--- config.mk ---
export PLATFORM = ihp-sg13g2
export DESIGN_NAME = sram_arb
export DESIGN_NICKNAME = d
export VERILOG_FILES = /design/src/rtl/sram_arb_pkg.sv /design/src/rtl/sram_arb_rr.sv /design/src/rtl/sram_arb.sv
export SDC_FILE = /design/constraint.sdc
export NUM_CORES = 1
export LEC_CHECK = 0
export BUFFER_PORTS_ARGS = -buffer_cell sg13g2_buf_2
export CAP_MARGIN = 20
export CORE_ASPECT_RATIO = 1.2
export CORE_MARGIN = 22
export CORE_UTILIZATION = 34
export DETAILED_ROUTE_END_ITERATION = 12
export PLACE_DENSITY_LB_ADDON = 0.2
export REMOVE_ABC_BUFFERS = 1
export SLEW_MARGIN = 10
export SYNTH_ARGS = -nofsm -noshare
export SYNTH_HDL_FRONTEND = slang
export SYNTH_SLANG_ARGS = --single-unit
export TNS_END_PERCENT = 1
--- constraint.sdc ---
create_clock -name clk_i -period 1.4 [get_ports clk_i]
set_input_delay 0.14 -clock clk_i [delete_from_list [all_inputs] [get_ports clk_i]]
set_output_delay 0.14 -clock clk_i [all_outputs]
set_load 0.005 [all_outputs]
--- src/rtl/sram_arb_pkg.sv ---
// Shared definitions for the SRAM arbiter slice.
//   MaxReq    : upper bound on the number of requesters the arbiter supports.
//   req_idx_t : requester index, wide enough for MaxReq requesters; used for
//               the last-granted pointer and the read-ID FIFO entries.
package sram_arb_pkg;

    localparam int MaxReq = 4;
    localparam int IdxW   = $clog2(MaxReq);

    typedef logic [IdxW-1:0] req_idx_t;

endpackage

--- src/rtl/sram_arb_rr.sv ---
// Combinational round-robin picker.
//   eligible : requesters allowed to win this cycle.
//   last     : index of the most recently granted requester.
//   gnt      : one-hot grant; priority starts at last+1 and wraps to 0.
module sram_arb_rr
    import sram_arb_pkg::*;
#(
    parameter int NumReq = 2
) (
    input  logic [NumReq-1:0] eligible,
    input  req_idx_t          last,
    output logic [NumReq-1:0] gnt
);

    logic found;

    // Distance d is how far requester i sits after 'last' in wrap-around
    // order; scanning d upward finds the first eligible requester.
    always_comb begin
        // NOTE: every variable written here gets a default first, so no path
        // leaves it unassigned and no latch is inferred.
        gnt   = '0;
        found = 1'b0;
        for (int d = 0; d < NumReq; d++) begin
            for (int i = 0; i < NumReq; i++) begin
                if (!found && eligible[i] &&
                    ((i + NumReq - int'(last) - 1) % NumReq) == d) begin
                    gnt[i] = 1'b1;
                    found  = 1'b1;
                end
            end
        end
    end

endmodule

--- src/rtl/sram_arb.sv ---
// Round-robin arbiter sharing one SRAM port among NumReq requesters.
//   clk_i, rst_ni          : clock, asynchronous active-low reset.
//   req_i/we_i/addr_i/
//   wdata_i/wmask_i        : per-requester access requests.
//   gnt_o                  : one-hot grant, same cycle as the SRAM request.
//   rvalid_o/rdata_o/
//   rerror_o               : read responses routed back in grant order.
//   ram_*_o / ram_*_i      : SRAM port (request side and response side).
//   err_o                  : sticky flag for an SRAM response with no read
//                            outstanding.
module sram_arb
    import sram_arb_pkg::*;
#(
    parameter int NumReq  = 2,
    parameter int SramAw  = 11,
    parameter int SramDw  = 32,
    parameter int RdDepth = 2
) (
    input  logic                           clk_i,
    input  logic                           rst_ni,
    input  logic [NumReq-1:0]              req_i,
    input  logic [NumReq-1:0]              we_i,
    input  logic [NumReq-1:0][SramAw-1:0]  addr_i,
    input  logic [NumReq-1:0][SramDw-1:0]  wdata_i,
    input  logic [NumReq-1:0][SramDw-1:0]  wmask_i,
    output logic [NumReq-1:0]              gnt_o,
    output logic [NumReq-1:0]              rvalid_o,
    output logic [SramDw-1:0]              rdata_o,
    output logic [1:0]                     rerror_o,
    output logic                           ram_req_o,
    output logic                           ram_we_o,
    output logic [SramAw-1:0]              ram_addr_o,
    output logic [SramDw-1:0]              ram_wdata_o,
    output logic [SramDw-1:0]              ram_wmask_o,
    input  logic [SramDw-1:0]              ram_rdata_i,
    input  logic                           ram_rvalid_i,
    input  logic [1:0]                     ram_rerror_i,
    output logic                           err_o
);

    localparam int PtrW = (RdDepth > 1) ? $clog2(RdDepth) : 1;
    localparam int CntW = $clog2(RdDepth + 1);

    typedef logic [PtrW-1:0] ptr_t;
    typedef logic [CntW-1:0] cnt_t;

    function automatic ptr_t ptr_inc(input ptr_t p);
        return (p == ptr_t'(RdDepth - 1)) ? '0 : p + 1'b1;
    endfunction

    req_idx_t          fifo_q [RdDepth];
    ptr_t              wr_ptr_q, rd_ptr_q;
    cnt_t              count_q;
    req_idx_t          last_q;
    logic              err_q;

    logic              empty, full, push, pop;
    logic [NumReq-1:0] eligible, gnt;
    req_idx_t          gnt_idx, head;

    assign empty = (count_q == '0);
    assign full  = (count_q == cnt_t'(RdDepth));
    assign head  = fifo_q[rd_ptr_q];

    // Gating with rst_ni keeps grants and responses quiet while reset is held,
    // not just after the next clock edge.
    assign pop = rst_ni && ram_rvalid_i && !empty;

    // A read may take a full FIFO only if a slot frees in the same cycle.
    always_comb begin
        eligible = '0;
        for (int i = 0; i < NumReq; i++) begin
            eligible[i] = rst_ni && req_i[i] && (we_i[i] || !full || pop);
        end
    end

    sram_arb_rr #(.NumReq(NumReq)) u_rr (
        .eligible (eligible),
        .last     (last_q),
        .gnt      (gnt)
    );

    assign gnt_o     = gnt;
    assign ram_req_o = |gnt;
    assign push      = |(gnt & ~we_i);

    // Grant is one-hot, so the selected requester simply overwrites the zeros.
    always_comb begin
        ram_we_o    = 1'b0;
        ram_addr_o  = '0;
        ram_wdata_o = '0;
        ram_wmask_o = '0;
        gnt_idx     = '0;
        for (int i = 0; i < NumReq; i++) begin
            if (gnt[i]) begin
                ram_we_o    = we_i[i];
                ram_addr_o  = addr_i[i];
                ram_wdata_o = wdata_i[i];
                ram_wmask_o = wmask_i[i];
                gnt_idx     = req_idx_t'(i);
            end
        end
    end

    always_comb begin
        rvalid_o = '0;
        for (int i = 0; i < NumReq; i++) begin
            rvalid_o[i] = pop && (head == req_idx_t'(i));
        end
    end

    assign rdata_o  = pop ? ram_rdata_i  : '0;
    assign rerror_o = pop ? ram_rerror_i : '0;
    assign err_o    = err_q;

    // NOTE: state registers use non-blocking assignments so every flop samples
    // the pre-edge values regardless of block ordering.
    always_ff @(posedge clk_i or negedge rst_ni) begin
        if (!rst_ni) begin
            wr_ptr_q <= '0;
            rd_ptr_q <= '0;
            count_q  <= '0;
            last_q   <= req_idx_t'(NumReq - 1);
            err_q    <= 1'b0;
        end else begin
            if (push) wr_ptr_q <= ptr_inc(wr_ptr_q);
            if (pop)  rd_ptr_q <= ptr_inc(rd_ptr_q);
            unique case ({push, pop})
                2'b10:   count_q <= count_q + 1'b1;
                2'b01:   count_q <= count_q - 1'b1;
                default: count_q <= count_q;
            endcase
            if (|gnt) last_q <= gnt_idx;
            if (ram_rvalid_i && empty) err_q <= 1'b1;
        end
    end

    // NOTE: FIFO storage has no reset; an entry is only read after a push has
    // written it, and the count/pointers carry the reset state.
    always_ff @(posedge clk_i) begin
        if (push) fifo_q[wr_ptr_q] <= gnt_idx;
    end

endmodule

--- ihp-sg13g2_excerpts/config.mk ---
# From ihp-sg13g2/config.mk (excerpt)
# The design's config.mk overrides what is set with ?=.
export DONT_USE_CELLS += \
sg13g2_lgcp_1 \
sg13g2_sighold \
sg13g2_slgcp_1 \
sg13g2_dfrbp_2
export IO_PLACER_V ?= Metal2
export IO_PLACER_H ?= Metal3
export MIN_ROUTING_LAYER    ?= Metal2
export MAX_ROUTING_LAYER    ?= Metal5
--- ihp-sg13g2_excerpts/tech.lef ---
# From ihp-sg13g2/lef/sg13g2_tech.lef (excerpt)
LAYER Metal1
  TYPE ROUTING ;
  DIRECTION HORIZONTAL ;
  PITCH 0.42 ;
  WIDTH 0.16 ;
END Metal1
LAYER Metal2
  TYPE ROUTING ;
  DIRECTION VERTICAL ;
  PITCH 0.48 ;
  WIDTH 0.20 ;
END Metal2
LAYER Metal3
  TYPE ROUTING ;
  DIRECTION HORIZONTAL ;
  PITCH 0.42 ;
  WIDTH 0.20 ;
END Metal3
LAYER Metal4
  TYPE ROUTING ;
  DIRECTION VERTICAL ;
  PITCH 0.48 ;
  WIDTH 0.20 ;
END Metal4
LAYER Metal5
  TYPE ROUTING ;
  DIRECTION HORIZONTAL ;
  PITCH 0.42 ;
  WIDTH 0.20 ;
END Metal5
# From ihp-sg13g2/lef/sg13g2_stdcell.lef (excerpt)
SITE CoreSite
  CLASS CORE ;
  SIZE 0.48 BY 3.78 ;
END CoreSite
--- ihp-sg13g2_excerpts/setRC.tcl ---
# From ihp-sg13g2/setRC.tcl (excerpt)
# Resistance in kohm and capacitance in pF, per um of wire. Final timing uses extracted values instead.
set_layer_rc -layer Metal2 -resistance 2.53519E-03 -capacitance 1.69121E-04
set_layer_rc -layer Metal3 -resistance 1.54329E-03 -capacitance 1.82832E-04
set_layer_rc -layer Metal4 -resistance 6.31424E-04 -capacitance 1.66454E-04
set_layer_rc -layer Metal5 -resistance 6.84051E-04 -capacitance 8.57431E-05
set_wire_rc -signal -resistance 2.07259E-03 -capacitance 1.73072E-04
set_wire_rc -clock -resistance 2.48603E-03 -capacitance 1.44812E-04
--- ihp-sg13g2_excerpts/cells.lib ---
/* Excerpt of the cell library that the flow read, with its values unchanged. It holds, for a
   selection of cell families, the type with the most instances after synthesis (run 1). Some cells
   of the worst setup path after layout (run 1) are included. Delay tables are given for some arcs
   of that path, cut to the rows and columns near its slews and loads. Of an arc's conditions, only
   those that set its delay on the path are kept. The other tables are samples, cut to their first
   index points. Other cells, attributes and tables are omitted. */
/* ihp-sg13g2/lib/sg13g2_stdcell_typ_1p20V_25C.lib */
library (sg13g2_stdcell_typ_1p20V_25C) {
  delay_model : table_lookup;
  capacitive_load_unit (1,pf);
  leakage_power_unit : "1pW";
  time_unit : "1ns";
  voltage_unit : "1V";
  nom_temperature : 25;
  nom_voltage : 1.2;
  operating_conditions (sg13g2_stdcell_typ_1p20V_25C) {
    process : 1;
    temperature : 25;
    voltage : 1.2;
  }
  power_lut_template (POWER_7x7ds1) {
    variable_1 : input_transition_time;
    variable_2 : total_output_net_capacitance;
  }
  lu_table_template (TIMING_DELAY_7x7ds1) {
    variable_1 : input_net_transition;
    variable_2 : total_output_net_capacitance;
  }
  cell (sg13g2_a21o_2) {
    area : 14.5152;
    pin (X) {
      direction : "output";
      function : "((A1*A2)+B1)";
      max_capacitance : 0.6;
      timing () {
        related_pin : "A1";
        timing_sense : positive_unate;
        timing_type : combinational;
        when : "!B1";
        cell_rise (TIMING_DELAY_7x7ds1) {
          index_1 ("0.0186, 0.0966, 0.174, 0.3294");
          index_2 ("0.001, 0.0468, 0.078");
          values ( \
            "0.086373, 0.163742, 0.207895", \
            "0.124011, 0.201969, 0.246074", \
            "0.15128, 0.230672, 0.274911", \
            "0.191153, 0.274413, 0.318119" \
          );
        }
      }
    }
    pin (A1) {
      direction : "input";
      capacitance : 0.00289873;
      rise_capacitance : 0.00286464;
      fall_capacitance : 0.00293283;
    }
    pin (A2) {
      direction : "input";
      capacitance : 0.00289238;
      rise_capacitance : 0.00291945;
      fall_capacitance : 0.00286531;
    }
    pin (B1) {
      direction : "input";
      capacitance : 0.00274853;
      rise_capacitance : 0.00279527;
      fall_capacitance : 0.00270179;
    }
  }
  cell (sg13g2_and2_1) {
    area : 9.072;
    cell_leakage_power : 137.61;
    pin (X) {
      direction : "output";
      function : "(A*B)";
      max_capacitance : 0.3;
    }
    pin (A) {
      direction : "input";
      capacitance : 0.00254256;
      rise_capacitance : 0.00254437;
      fall_capacitance : 0.00254074;
    }
    pin (B) {
      direction : "input";
      capacitance : 0.00253612;
      rise_capacitance : 0.0025895;
      fall_capacitance : 0.00248274;
    }
  }
  cell (sg13g2_buf_1) {
    area : 7.2576;
    cell_leakage_power : 110.317;
    pin (X) {
      direction : "output";
      function : "A";
      max_capacitance : 0.3;
      timing () {
        related_pin : "A";
        timing_sense : positive_unate;
        timing_type : combinational;
        cell_rise (TIMING_DELAY_7x7ds1) {
          index_1 ("0.0186, 0.0966");
          index_2 ("0.0234, 0.039");
          values ( \
            "0.115315, 0.158891", \
            "0.149228, 0.192875" \
          );
        }
      }
    }
    pin (A) {
      direction : "input";
      capacitance : 0.00226339;
      rise_capacitance : 0.00229273;
      fall_capacitance : 0.00223405;
    }
  }
  cell (sg13g2_buf_8) {
    area : 23.5872;
    pin (X) {
      direction : "output";
      function : "A";
      max_capacitance : 2.4;
      timing () {
        related_pin : "A";
        timing_sense : positive_unate;
        timing_type : combinational;
        cell_rise (TIMING_DELAY_7x7ds1) {
          index_1 ("0.0186, 0.0966, 0.174");
          index_2 ("0.001, 0.1872");
          values ( \
            "0.0558704, 0.128711", \
            "0.0936785, 0.167695", \
            "0.118276, 0.194256" \
          );
        }
      }
    }
    pin (A) {
      direction : "input";
      capacitance : 0.00856578;
      rise_capacitance : 0.00870885;
      fall_capacitance : 0.00842272;
    }
  }
  cell (sg13g2_dfrbpq_1) {
    area : 48.9888;
    pin (Q) {
      direction : "output";
      function : "IQ";
      max_capacitance : 0.3;
      timing () {
        related_pin : "CLK";
        timing_sense : non_unate;
        timing_type : rising_edge;
        cell_rise (TIMING_DELAY_7x7ds1) {
          index_1 ("0.0186, 0.0966, 0.174");
          index_2 ("0.001, 0.0234, 0.039");
          values ( \
            "0.156312, 0.221556, 0.264872", \
            "0.193883, 0.259702, 0.303134", \
            "0.219552, 0.28525, 0.328671" \
          );
        }
      }
    }
    pin (CLK) {
      direction : "input";
      capacitance : 0.00276968;
      rise_capacitance : 0.00296935;
      fall_capacitance : 0.00253673;
    }
    pin (D) {
      direction : "input";
      capacitance : 0.00141962;
      rise_capacitance : 0.00140953;
      fall_capacitance : 0.00142972;
    }
    pin (RESET_B) {
      direction : "input";
      capacitance : 0.00508666;
      rise_capacitance : 0.00509659;
      fall_capacitance : 0.00507838;
    }
    ff (IQ,IQN) {
      clear : "RESET_B'";
      clocked_on : "CLK";
      next_state : "D";
    }
  }
  cell (sg13g2_inv_1) {
    area : 5.4432;
    cell_leakage_power : 63.0032;
    pin (Y) {
      direction : "output";
      function : "!(A)";
      max_capacitance : 0.3;
    }
    pin (A) {
      direction : "input";
      capacitance : 0.00286745;
      rise_capacitance : 0.0029192;
      fall_capacitance : 0.00281571;
    }
  }
  cell (sg13g2_nand3_1) {
    area : 9.072;
    cell_leakage_power : 87.1848;
    pin (Y) {
      direction : "output";
      function : "!(A*B*C)";
      max_capacitance : 0.3;
      timing () {
        related_pin : "C";
        timing_sense : negative_unate;
        timing_type : combinational;
        cell_fall (TIMING_DELAY_7x7ds1) {
          index_1 ("0.0966, 0.174");
          index_2 ("0.001, 0.0234, 0.039");
          values ( \
            "0.0828929, 0.223763, 0.317191", \
            "0.099889, 0.250183, 0.344842" \
          );
        }
      }
    }
    pin (A) {
      direction : "input";
      capacitance : 0.00287977;
      rise_capacitance : 0.00291574;
      fall_capacitance : 0.0028438;
    }
    pin (B) {
      direction : "input";
      capacitance : 0.00300949;
      rise_capacitance : 0.00311491;
      fall_capacitance : 0.00290407;
    }
    pin (C) {
      direction : "input";
      capacitance : 0.00297917;
      rise_capacitance : 0.00310025;
      fall_capacitance : 0.00285809;
    }
  }
  cell (sg13g2_nor2b_2) {
    area : 12.7008;
    pin (Y) {
      direction : "output";
      function : "!(A+!B_N)";
      max_capacitance : 0.6;
      timing () {
        related_pin : "B_N";
        timing_sense : positive_unate;
        timing_type : combinational;
        cell_rise (TIMING_DELAY_7x7ds1) {
          index_1 ("0.0186, 0.0966");
          index_2 ("0.001, 0.0468");
          values ( \
            "0.0785573, 0.213982", \
            "0.116584, 0.252127" \
          );
        }
      }
    }
    pin (A) {
      direction : "input";
      capacitance : 0.00567165;
      rise_capacitance : 0.00582798;
      fall_capacitance : 0.00551533;
    }
    pin (B_N) {
      direction : "input";
      capacitance : 0.00268047;
      rise_capacitance : 0.00272502;
      fall_capacitance : 0.00263592;
    }
  }
  cell (sg13g2_o21ai_1) {
    area : 9.072;
    cell_leakage_power : 126.64;
    pin (Y) {
      direction : "output";
      function : "!((A1+A2)*B1)";
      max_capacitance : 0.3;
      timing () {
        related_pin : "B1";
        timing_sense : negative_unate;
        timing_type : combinational;
        when : "(!A1 * A2)";
        cell_rise (TIMING_DELAY_7x7ds1) {
          index_1 ("0.0186, 0.0966");
          index_2 ("0.001, 0.0234");
          values ( \
            "0.0262113, 0.103863", \
            "0.049992, 0.147256" \
          );
        }
      }
      internal_power () {
        related_pin : "B1";
        rise_power (POWER_7x7ds1) {
          index_1 ("0.0186, 0.0966, 0.174");
          index_2 ("0.001, 0.0234");
          values ( \
            "0.00172614, 0.00224959", \
            "0.00156982, 0.00200902", \
            "0.00172095, 0.00186158" \
          );
        }
      }
    }
    pin (A1) {
      direction : "input";
      capacitance : 0.00337155;
      rise_capacitance : 0.00346418;
      fall_capacitance : 0.00327892;
    }
    pin (A2) {
      direction : "input";
      capacitance : 0.0033406;
      rise_capacitance : 0.00352754;
      fall_capacitance : 0.00315366;
    }
    pin (B1) {
      direction : "input";
      capacitance : 0.00320963;
      rise_capacitance : 0.00329962;
      fall_capacitance : 0.00311964;
    }
  }
}
; ---- Use of the excerpt's cells after synthesis (run 1)
[synth_cell_usage]
columns = cell_type, n, area_um2
row1 = inv_1, 80, 435.5
row2 = o21ai_1, 78, 707.6
row3 = nand3_1, 77, 698.5
row4 = and2_1, 36, 326.6
row5 = buf_1, 15, 108.9
row6 = dfrbpq_1, 8, 391.9
row7 = buf_8, 6, 141.5
row8 = nor2b_2, 1, 12.7
row9 = other types (17), 52, 551.5
row10 = all cells, 353, 3374.7

; ---- Worst setup path after layout (run 1), arc by arc
; Extracted parasitics: loads include the wires, and delays are computed at the effective capacitance, not at the whole load.
[layout_launch]
path_kind = reg2out
launch_clk_at_ns = 0.1607
[layout_path_arcs]
columns = cell_type, pins, edge_in_out, input_wire_delay_ns, input_transition_ns, fanout, load_pF, cell_delay_ns
row1 = dfrbpq_1, CLK to Q, rise to rise, 0.0000, 0.0348, 2, 0.0096, 0.1891
row2 = nor2b_2, B_N to Y, rise to rise, 0.0001, 0.0484, 4, 0.0219, 0.1546
row3 = a21o_2, A1 to X, rise to rise, 0.0004, 0.1067, 5, 0.0318, 0.1800
row4 = buf_8, A to X, rise to rise, 0.0003, 0.0801, 7, 0.0339, 0.0985
row5 = buf_1, A to X, rise to rise, 0.0006, 0.0320, 7, 0.0299, 0.1390
row6 = nand3_1, C to Y, rise to fall, 0.0003, 0.1274, 1, 0.0049, 0.1151
row7 = o21ai_1, B1 to Y, fall to rise, 0.0000, 0.0704, 1, 0.0034, 0.0519
row8 = buf_2, A to X, rise to rise, 0.0000, 0.0758, 1, 0.0139, 0.1034
[layout_capture]
t_arrival_ns = 1.1944
required_time_ns = 1.2600
slack_ns = 0.0656

==> flow_metrics.py, run 1 <==
metrics = {
    "placed_design": {
        "io_buffers": 306,
        "dp_cells": 679,
        "dp_hpwl_mm": 16.8,
        "gp_congestion": 0.673,
    },
    "global_routing": {
        "antenna_found_initial": 0,
        "globalRoute.totalOverflow": 0,
        "grt_max_degree": 9,
        "grt_use_total_pct": 11.5,
        "grt_pass1_vias": 3258,
        "grt_pass1_wl_mm": 25.1,
    },
    "layout": {
        "antenna_cells": 0,
        "final_util_pct": 66.9,
        "multi_input_area_mm2": 0.00219,
        "nets": 880,
        "syn_to_final_growth_pct": 90.2,
        "regArea_um2": 392,
        "fin_cells": 687,
        "fillCellCount": 557,
        "final_layout_size_suffix_gt1_share_pct": 50.4,
    },
    "setup_path": {
        "r2r_slack_ps": 400,
        "crit_fanout": 7,
        "slowest_delay_ps": 190,
        "required_ps": 1260,
        "cp-start-kind": "flop",
        "cp-end-kind": "primary output",
        "arrival_ps": 1190,
        "slowest_stage": "dfrbpq_1",
        "criticalPathCategory": "reg -> out",
        "path_cells": "nor2b_2 -> a21o_2 -> buf_8 -> buf_1 -> nand3_1 -> o21ai_1 -> buf_2",
    },
    "cts": {
        "cts_sinks": 8,
        "cts_tree": "done",
        "worstSkewPairLatency_ps": 160,
        "numCtsBuffers": 3,
        "clk_pin_slew_ps": 30,
        "clockBufferDepth": 2,
        "cts_root_buf": "buf_4",
        "cts_max_level": 1,
    },
    "yosys": {
        "synth_comb_area_leader": "simple AND/OR/NAND/NOR gates",
        "yosysWarnings": 1,
        "synthFlopType": "dfrbpq_1",
        "ys_seq_area_share_pct": 11.6,
        "syn_inst": 353,
        "synth_xor_area_share_pct": 1.72,
        "syn_avg_cell_area_um2": 9.56,
        "netlist_area_mm2": 0.00337,
        "synth.distinct_cells": 25,
        "yosys_register_bits": 8,
        "muxShareOfSynthArea_pct": 2.15,
        "yosys.area_share.simple_pct": 36.6,
        "synth_compound_area_share_pct": 24.1,
    },
    "timing": {
        "final-setup-viol-count": 0,
        "maxSlewViolCount": 0,
        "max_slew.worst_pin.slew_ps": 263,
        "fin_crit_ps": 1330,
        "relSlewSlack_pct": 89.5,
        "timing.fmax_ghz": 0.749,
        "final.period_utilization_pct": 95.3,
        "rsz0062_at_grt": "true",
        "finalHoldViolations": 0,
        "skew_ps": 2.24,
        "drv_fanout": 0,
    },
    "detailed_routing": {
        "route.vias.total": 3409,
        "wl_metal4_um": 531,
        "viasPerCell": 4.96,
        "wl_mm": 18.5,
        "drt-initial-drc-count": 126,
        "route.metal3.wl_mm": 9.27,
        "wl_per_cell_um": 27.0,
        "drc": 0,
        "top_layer_used": "Metal5",
        "drt.antenna.violating_nets": 0,
        "first_pass_iters": 4,
        "metal2_length_mm": 8.70,
    },
    "worst_hold_path": {
        "hp-class": "in -> reg",
    },
    "pwr": {
        "leakagePower_nw": 244,
        "p_total_mw": 1.49,
        "ir_worst_vdd_uv": 3620,
        "power.density_mw_per_mm2": 231,
    },
    "status": {
        "status": "complete, no violations",
    },
    "floorplanning": {
        "ioPinCount": 307,
        "taps": 0,
        "die_w_um": 135,
        "row_count": 28,
        "die_height_um": 153,
        "start_util_pct": 35.1,
        "dieArea_mm2": 0.0207,
        "core-area_mm2": 0.00960,
    },
    "flow_run": {
        "drv_cap": 0,
    },
}
-- cell usage after synthesis (4+ instances only) --
master	number	share of area, %
buf_1	15	3.2
nand3_1	77	21
nor2_1	7	1.5
nand2_1	5	1.1
dfrbpq_1	8	12
buf_8	6	4.2
and2_1	36	9.7
inv_1	80	13
o21ai_1	78	21
a21o_1	6	2.3
buf_2	9	2.4
mux2_1	4	2.2
-- where the power goes --
part,internal (mW),switching [mW]
clock,0.0782,0.0472
sequential,0.417,0.0316
combinational,0.497,0.414
total,0.992,0.493
-- final cells by class --
| cell class | count | area share, % |
|---|---|---|
| inverters | 80 | 6.78 |
| clock buffers | 3 | 0.678 |
| repair buffers | 362 | 52.1 |
| flip-flops and latches | 8 | 6.11 |
| tie cells | 2 | 0.226 |
| multi-input cells | 232 | 34.1 |
-- logic make-up after synthesis --
logic type | count (synthesis)
AO/OA/AOI/OAI | 87
XOR/XNOR | 4
buffers and inverters | 112
flip-flops | 8
multiplexers | 4
other | 1
AND/OR/NAND/NOR | 137
-- flip-flops by register name, summed over array words and instances, names as in the netlist --
signal    flops
fifo_q        2
count_q       2
last_q        1
err_o         1
wr_ptr_q      1
rd_ptr_q      1
-- what timing repair did --
action / 4_1_cts / 5_1_grt
resized for setup: 15 / 32
setup endpoints to repair: 59 / 100
pin swaps: 2 / 4
hold buffers: 0 / 0
setup buffers: 2 / 3
hold endpoints to repair: 0 / 0
-- metal layers --
| metal | global-route usage, % | up-vias |
|---|---|---|
| Metal1 | - | 1804 |
| Metal2 | 26.2 | 1504 |
| Metal3 | 20.2 | 99 |
| Metal4 | 0 | 2 |
| Metal5 | 0 | - |
-- layout by cell type, fill, tap and decap left out, types with 2 or more instances in the layout --
cell and n:
o21ai_1 78, mux2_1 4, and2_1 36, buf_4 14
nor2_1 7, nor2b_1 2, nand2_1 5, xnor2_1 3
tiehi 2, buf_8 3, buf_2 325, nor3_1 3
nand3_1 77, nand4_1 2, a21o_1 4, a21o_2 2
dfrbpq_1 8, nand2b_1 2, buf_1 23, inv_1 80
-- critical path, delay by kind of cell (launching register included) --
kind	cells	cell delay [ps]
buf+inv	3	340
flops	1	190
compound gates	2	230
simple gates	2	270
-- path summary, 6_finish.rpt --
check                                            start                endpoint  cells past startpoint
max in group asynchronous                       rst_ni  count_q[1]$_DFFE_PN0P_                      3
worst min-delay path                      ram_rvalid_i       err_o$_DFFE_PN0P_                      2
min in group asynchronous                       rst_ni       err_o$_DFFE_PN0P_                      2
worst min register to register       err_o$_DFFE_PN0P_       err_o$_DFFE_PN0P_                      1
worst max-delay path            count_q[1]$_DFFE_PN0P_          ram_wmask_o[4]                      7
worst max register to register  count_q[1]$_DFFE_PN0P_     fifo_q[0]$_DFFE_PP_                      5
-- through the flow --
stage | instance area (µm²) | setup slack (ps) | hold slack [ps] | setup TNS, ps
CTS | 6270 | -14.9 | 206 | -32.7
global placement | 6180 | 101 | 273 | 0
floorplan | 3020 | -1810 | 237 | -141790
detailed placement | 6180 | 55.7 | 275 | 0
finish | 6420 | 65.6 | 214 | 0
global route | 6420 | -18.5 | 219 | -173
(Power assumes the default switching activity.)
==> inputs of run 2 (changes only) <==
- SETUP_SLACK_MARGIN: default -> 0.3
==> run 2 against run 1 <==
Compared with the run above:
- clock power hardly changed
- clock skew grew 0.85 ps
- die area unchanged
- highest routed layer is now Metal4
- sequential power about the same
- largest cell class unchanged
- critical endpoint is now ram_wdata_o[29]
==> flow_metrics.py, run 2 (synthesis results as in run 1) <==
metrics = {
    "cts": {
        "cts_max_level": 1,
        "cts_tree": "done",
        "cts_sinks": 8,
        "clk_pin_slew_ps": 40,
        "clockBufferDepth": 2,
        "numCtsBuffers": 3,
        "cts_root_buf": "buf_4",
        "worstSkewPairLatency_ps": 160,
    },
    "floorplanning": {
        "taps": 0,
        "start_util_pct": 35.1,
        "ioPinCount": 307,
        "die_height_um": 153,
        "row_count": 28,
        "die_w_um": 135,
        "dieArea_mm2": 0.0207,
        "core-area_mm2": 0.00960,
    },
    "global_routing": {
        "globalRoute.totalOverflow": 0,
        "gr-usage-metal3_pct": 20.3,
        "grt-busiest-layer": "Metal2",
        "use_metal2_pct": 26.8,
        "grt_pass1_wl_mm": 25.4,
        "grt_pass1_vias": 3267,
        "antenna_found_initial": 0,
        "grt_use_total_pct": 11.6,
        "grt_util_metal4_pct": 0,
        "grt_max_degree": 9,
    },
    "worst_hold_path": {
        "hold_depth": 2,
        "holdCritStartpoint": "ram_rvalid_i",
        "holdPathEnd": "err_o$_DFFE_PN0P_",
        "hp-class": "in -> reg",
    },
    "layout": {
        "layout_commonest_cell": "buf_2",
        "syn_to_final_growth_pct": 95.0,
        "top_regs": "count_q x2, fifo_q x2",
        "antenna_cells": 0,
        "nets": 880,
        "final_util_pct": 68.5,
        "final_layout_size_suffix_gt1_share_pct": 52.5,
        "final_cell_mix": "buf_2 (329), inv_1 (80), o21ai_1 (78)",
    },
    "setup_path": {
        "crit_fanout": 8,
        "regToRegEndpoint": "fifo_q[0]$_DFFE_PP_",
        "critPathBufInv": 3,
        "path_cells": "nor2b_2 -> a21oi_2 -> a21o_2 -> buf_4 -> buf_4 -> o21ai_1 -> buf_2",
        "crit_path_frequent_cell": "buf_4",
        "cp-start-kind": "flop",
        "r2r_slack_ps": 420,
        "arrival_ps": 1200,
        "required_ps": 1260,
        "r2r.worst_path.cells": 5,
        "slowest_delay_ps": 190,
        "criticalPathCategory": "reg -> out",
        "slowest_stage": "dfrbpq_1",
        "crit_family": "compound AO/OA/AOI/OAI gates",
        "critPathLaunch": "count_q[1]$_DFFE_PN0P_",
        "r2r_start": "count_q[1]$_DFFE_PN0P_",
        "cp-end-kind": "primary output",
    },
    "flow_run": {
        "drv_cap": 0,
    },
    "detailed_routing": {
        "drt-initial-drc-count": 124,
        "first_pass_iters": 4,
        "drt.antenna.violating_nets": 0,
        "route.metal3.wl_mm": 9.30,
        "metal2_length_mm": 8.83,
        "wl_mm": 18.6,
        "route.vias.total": 3385,
        "wl_per_cell_um": 27.1,
        "viasPerCell": 4.93,
        "drc": 0,
        "wl_metal4_um": 473,
    },
    "pwr": {
        "power.density_mw_per_mm2": 232,
        "leakagePower_nw": 242,
        "ir_worst_vdd_uv": 3610,
    },
    "placed_design": {
        "dp_hpwl_mm": 16.8,
        "dp_slack_ps": 55.7,
        "io_buffers": 306,
        "gp_congestion": 0.673,
    },
    "timing": {
        "timing.fmax_ghz": 0.748,
        "relSlewSlack_pct": 89.7,
        "final.period_utilization_pct": 95.4,
        "drv_fanout": 0,
        "max_slew.worst_pin.slew_ps": 258,
        "rsz0062_at_grt": "true",
        "fin_crit_ps": 1340,
        "final-setup-viol-count": 0,
        "finalWorstSetupSlack_ps": 63.8,
        "maxSlewViolCount": 0,
        "finalHoldViolations": 0,
        "skew_ps": 3.09,
    },
    "status": {
        "status": "complete, no violations",
    },
}
[run 2: area by class of cell]
cell class                 count  area [µm²]
tie                            2        14.5
timing repair buffer         362        3500
fill                         531        3020
sequential                     8         394
multi-input combinational    232        2190
clock buffer                   3        43.5
inverter                      80         435
[run 2: metrics by stage]
stage	std cells	hold slack (ps)	cell area [µm²]	total power [mW]	TNS, ps
after floorplan	322	237	3020	0.811	-141790
after global placement	679	273	6180	1.29	0
after detailed placement	679	275	6180	1.31	0
after CTS	685	206	6490	1.50	0
after global routing	687	220	6580	1.62	-24.9
final	687	212	6580	1.53	0
[run 2: routing by layer]
metal   vias to the layer above  part of all wire (%)
Metal1                     1806                     -
Metal2                     1495                    47
Metal3                       84                    50
Metal4                        0                   2.5
Metal5                        -                     0
[run 2: power breakdown]
| group | internal (mW) | switching (mW) |
|---|---|---|
| Sequential | 0.418 | 0.0317 |
| Combinational | 0.530 | 0.419 |
| Clock | 0.0782 | 0.0484 |
[run 2: worst max path at each step]
stage,slack [ps],depth (start not counted),endpoint
2_1_floorplan,-1810,4,ram_addr_o[0]
3_3_place_gp,100,9,ram_wmask_o[17]
3_5_place_dp,60,8,ram_wdata_o[22]
4_1_cts,90,8,ram_wdata_o[22]
5_1_grt,-10,8,ram_addr_o[8]
6_report,60,7,ram_wdata_o[29]
[run 2: what timing repair did]
| action | CTS | global route |
|---|---|---|
| endpoints found under the setup margin | 113 | 113 |
| setup buffers | 3 | 2 |
| hold buffers | 0 | 0 |
| resized for setup | 55 | 20 |
| pin swaps | 9 | 33 |
==> inputs of run 3 (changes only) <==
- MAX_ROUTING_LAYER: default -> Metal4
- RECOVER_POWER: default -> 50
==> run 3 against run 2 <==
Compared with the run above:
- total power up 0.32%
- non-clock buffer count is the same
- combinational power increased by 0.5%
- clock power hardly changed
- cell area up 0.17%
- highest routed layer unchanged
- via count increased by 0.80%
- register-to-register slack hardly changed
- fmax is 0.27% lower
- global-route usage up 4.5 points
- core utilization up 0.11 points
- worst hold slack hardly changed
- largest power group unchanged
- critical endpoint unchanged
==> flow_metrics.py, run 3 (synthesis results as in run 1) <==
metrics = {
    "timing": {
        "skew_ps": 2.07,
        "relSlewSlack_pct": 89.7,
        "maxSlewViolCount": 0,
        "max_slew.worst_pin.slew_ps": 259,
        "final.period_utilization_pct": 95.7,
        "drv_fanout": 0,
        "finalHoldViolations": 0,
        "rsz0062_at_grt": "true",
        "timing.fmax_ghz": 0.746,
        "fin_crit_ps": 1340,
        "hold_ws_ps": 212,
        "final-setup-viol-count": 0,
    },
    "setup_path": {
        "cp.depth": 7,
        "r2r.worst_path.cells": 5,
        "r2r_slack_ps": 410,
        "critPathLaunch": "count_q[1]$_DFFE_PN0P_",
        "crit_fanout": 8,
        "cp-end-kind": "primary output",
        "slowest_delay_ps": 190,
        "critPathBufInv": 3,
        "crit_family": "compound AO/OA/AOI/OAI gates",
        "cp-start-kind": "flop",
        "arrival_ps": 1200,
        "criticalPathCategory": "reg -> out",
        "required_ps": 1260,
        "path_cells": "nor2b_2 -> a21o_1 -> a21o_2 -> buf_4 -> buf_4 -> o21ai_1 -> buf_2",
        "r2r_start": "last_q[0]$_DFFE_PN1P_",
        "crit_path_frequent_cell": "buf_4",
        "slowest_stage": "dfrbpq_1",
        "regToRegEndpoint": "fifo_q[0]$_DFFE_PP_",
        "crit_end": "ram_wdata_o[29]",
    },
    "placed_design": {
        "postPlaceCellArea_mm2": 0.00618,
        "dp_hpwl_mm": 16.8,
        "dp_cells": 679,
        "gp_congestion": 0.854,
        "io_buffers": 306,
    },
    "detailed_routing": {
        "first_pass_iters": 4,
        "drc": 0,
        "route.vias.total": 3412,
        "drt.antenna.violating_nets": 0,
        "wl_per_cell_um": 27.2,
        "wl_mm": 18.7,
        "drt-initial-drc-count": 182,
        "viasPerCell": 4.97,
    },
    "global_routing": {
        "grt_pass1_vias": 3303,
        "gr-usage-metal3_pct": 20.3,
        "grt_max_degree": 9,
        "globalRoute.totalOverflow": 0,
        "grt_use_total_pct": 16.1,
        "grt_util_metal4_pct": 0,
        "use_metal2_pct": 26.8,
        "grt_pass1_wl_mm": 25.4,
        "grt-busiest-layer": "Metal2",
        "antenna_found_initial": 0,
    },
    "pwr": {
        "leakagePower_nw": 241,
        "ir_worst_vdd_uv": 3630,
        "power.density_mw_per_mm2": 232,
    },
    "worst_hold_path": {
        "holdCritStartpoint": "ram_rvalid_i",
        "hp-class": "in -> reg",
        "hold_depth": 2,
    },
    "layout": {
        "fin_cells": 687,
        "final_area_mm2": 0.00659,
        "final_layout_size_suffix_gt1_share_pct": 52.3,
        "final_cell_mix": "buf_2 (326), inv_1 (80), o21ai_1 (78)",
        "layout_commonest_cell": "buf_2",
        "antenna_cells": 0,
        "nets": 880,
        "fillCellCount": 531,
        "top_regs": "count_q x2, fifo_q x2",
        "syn_to_final_growth_pct": 95.3,
    },
    "flow_run": {
        "drv_cap": 0,
    },
    "status": {
        "status": "complete, no violations",
    },
    "cts": {
        "cts_root_buf": "buf_4",
        "cts_sinks": 8,
        "cts_tree": "done",
        "hold_buffers": 0,
        "worstSkewPairLatency_ps": 160,
        "cts_max_level": 1,
        "clk_pin_slew_ps": 30,
        "clockBufferDepth": 2,
        "numCtsBuffers": 3,
    },
    "floorplanning": {
        "taps": 0,
        "ioPinCount": 307,
        "die_height_um": 153,
        "die_w_um": 135,
        "dieArea_mm2": 0.0207,
        "row_count": 28,
        "start_util_pct": 35.1,
        "core-area_mm2": 0.00960,
    },
}
run 3: power by group:
| group | total (mW) | internal [mW] | switching [mW] |
|---|---|---|---|
| clock network | 0.127 | 0.0782 | 0.0483 |
| logic | 0.954 | 0.532 | 0.422 |
| registers | 0.450 | 0.418 | 0.0312 |
| total | 1.53 | 1.03 | 0.502 |
run 3: how the worst min path moves through the flow:
| stage | slack [ps] | to |
|---|---|---|
| 2_1_floorplan | 240 | count_q[0]$_DFFE_PN0P_ |
| 3_3_place_gp | 270 | err_o$_DFFE_PN0P_ |
| 3_5_place_dp | 280 | err_o$_DFFE_PN0P_ |
| 4_1_cts | 210 | err_o$_DFFE_PN0P_ |
| 5_1_grt | 220 | err_o$_DFFE_PN0P_ |
| 6_report | 210 | err_o$_DFFE_PN0P_ |
run 3: through the flow:
stage	util, %	setup TNS (ps)	total power, mW	setup WS (ps)
floorplan	-	-141790	0.811	-1810
global placement	64.3	0	1.29	101
detailed placement	64.3	0	1.31	55.7
CTS	67.6	0	1.50	87.4
global route	68.7	-26.7	1.63	-14.0
finish	68.7	0	1.53	60.2
run 3: what timing repair did:
item	CTS	global route
hold endpoints to repair	0	0
gates resized for setup	55	22
setup buffers	3	2
pin swaps	9	41
setup endpoints to repair	113	113
run 3: layer usage:
metal / share of wire (%) / routed length (µm)
Metal5: 0 / 0
Metal2: 49 / 9100
Metal4: 1.5 / 285
Metal3: 50 / 9310
run 3: layout make-up:
cell class	count	area, µm²	share of cell area [%]
clock buffers	3	43.5	0.661
inverters	80	435	6.61
multi-input cells	232	2190	33.3
flip-flops and latches	8	394	5.97
tie cells	2	14.5	0.220
repair buffers	362	3510	53.3
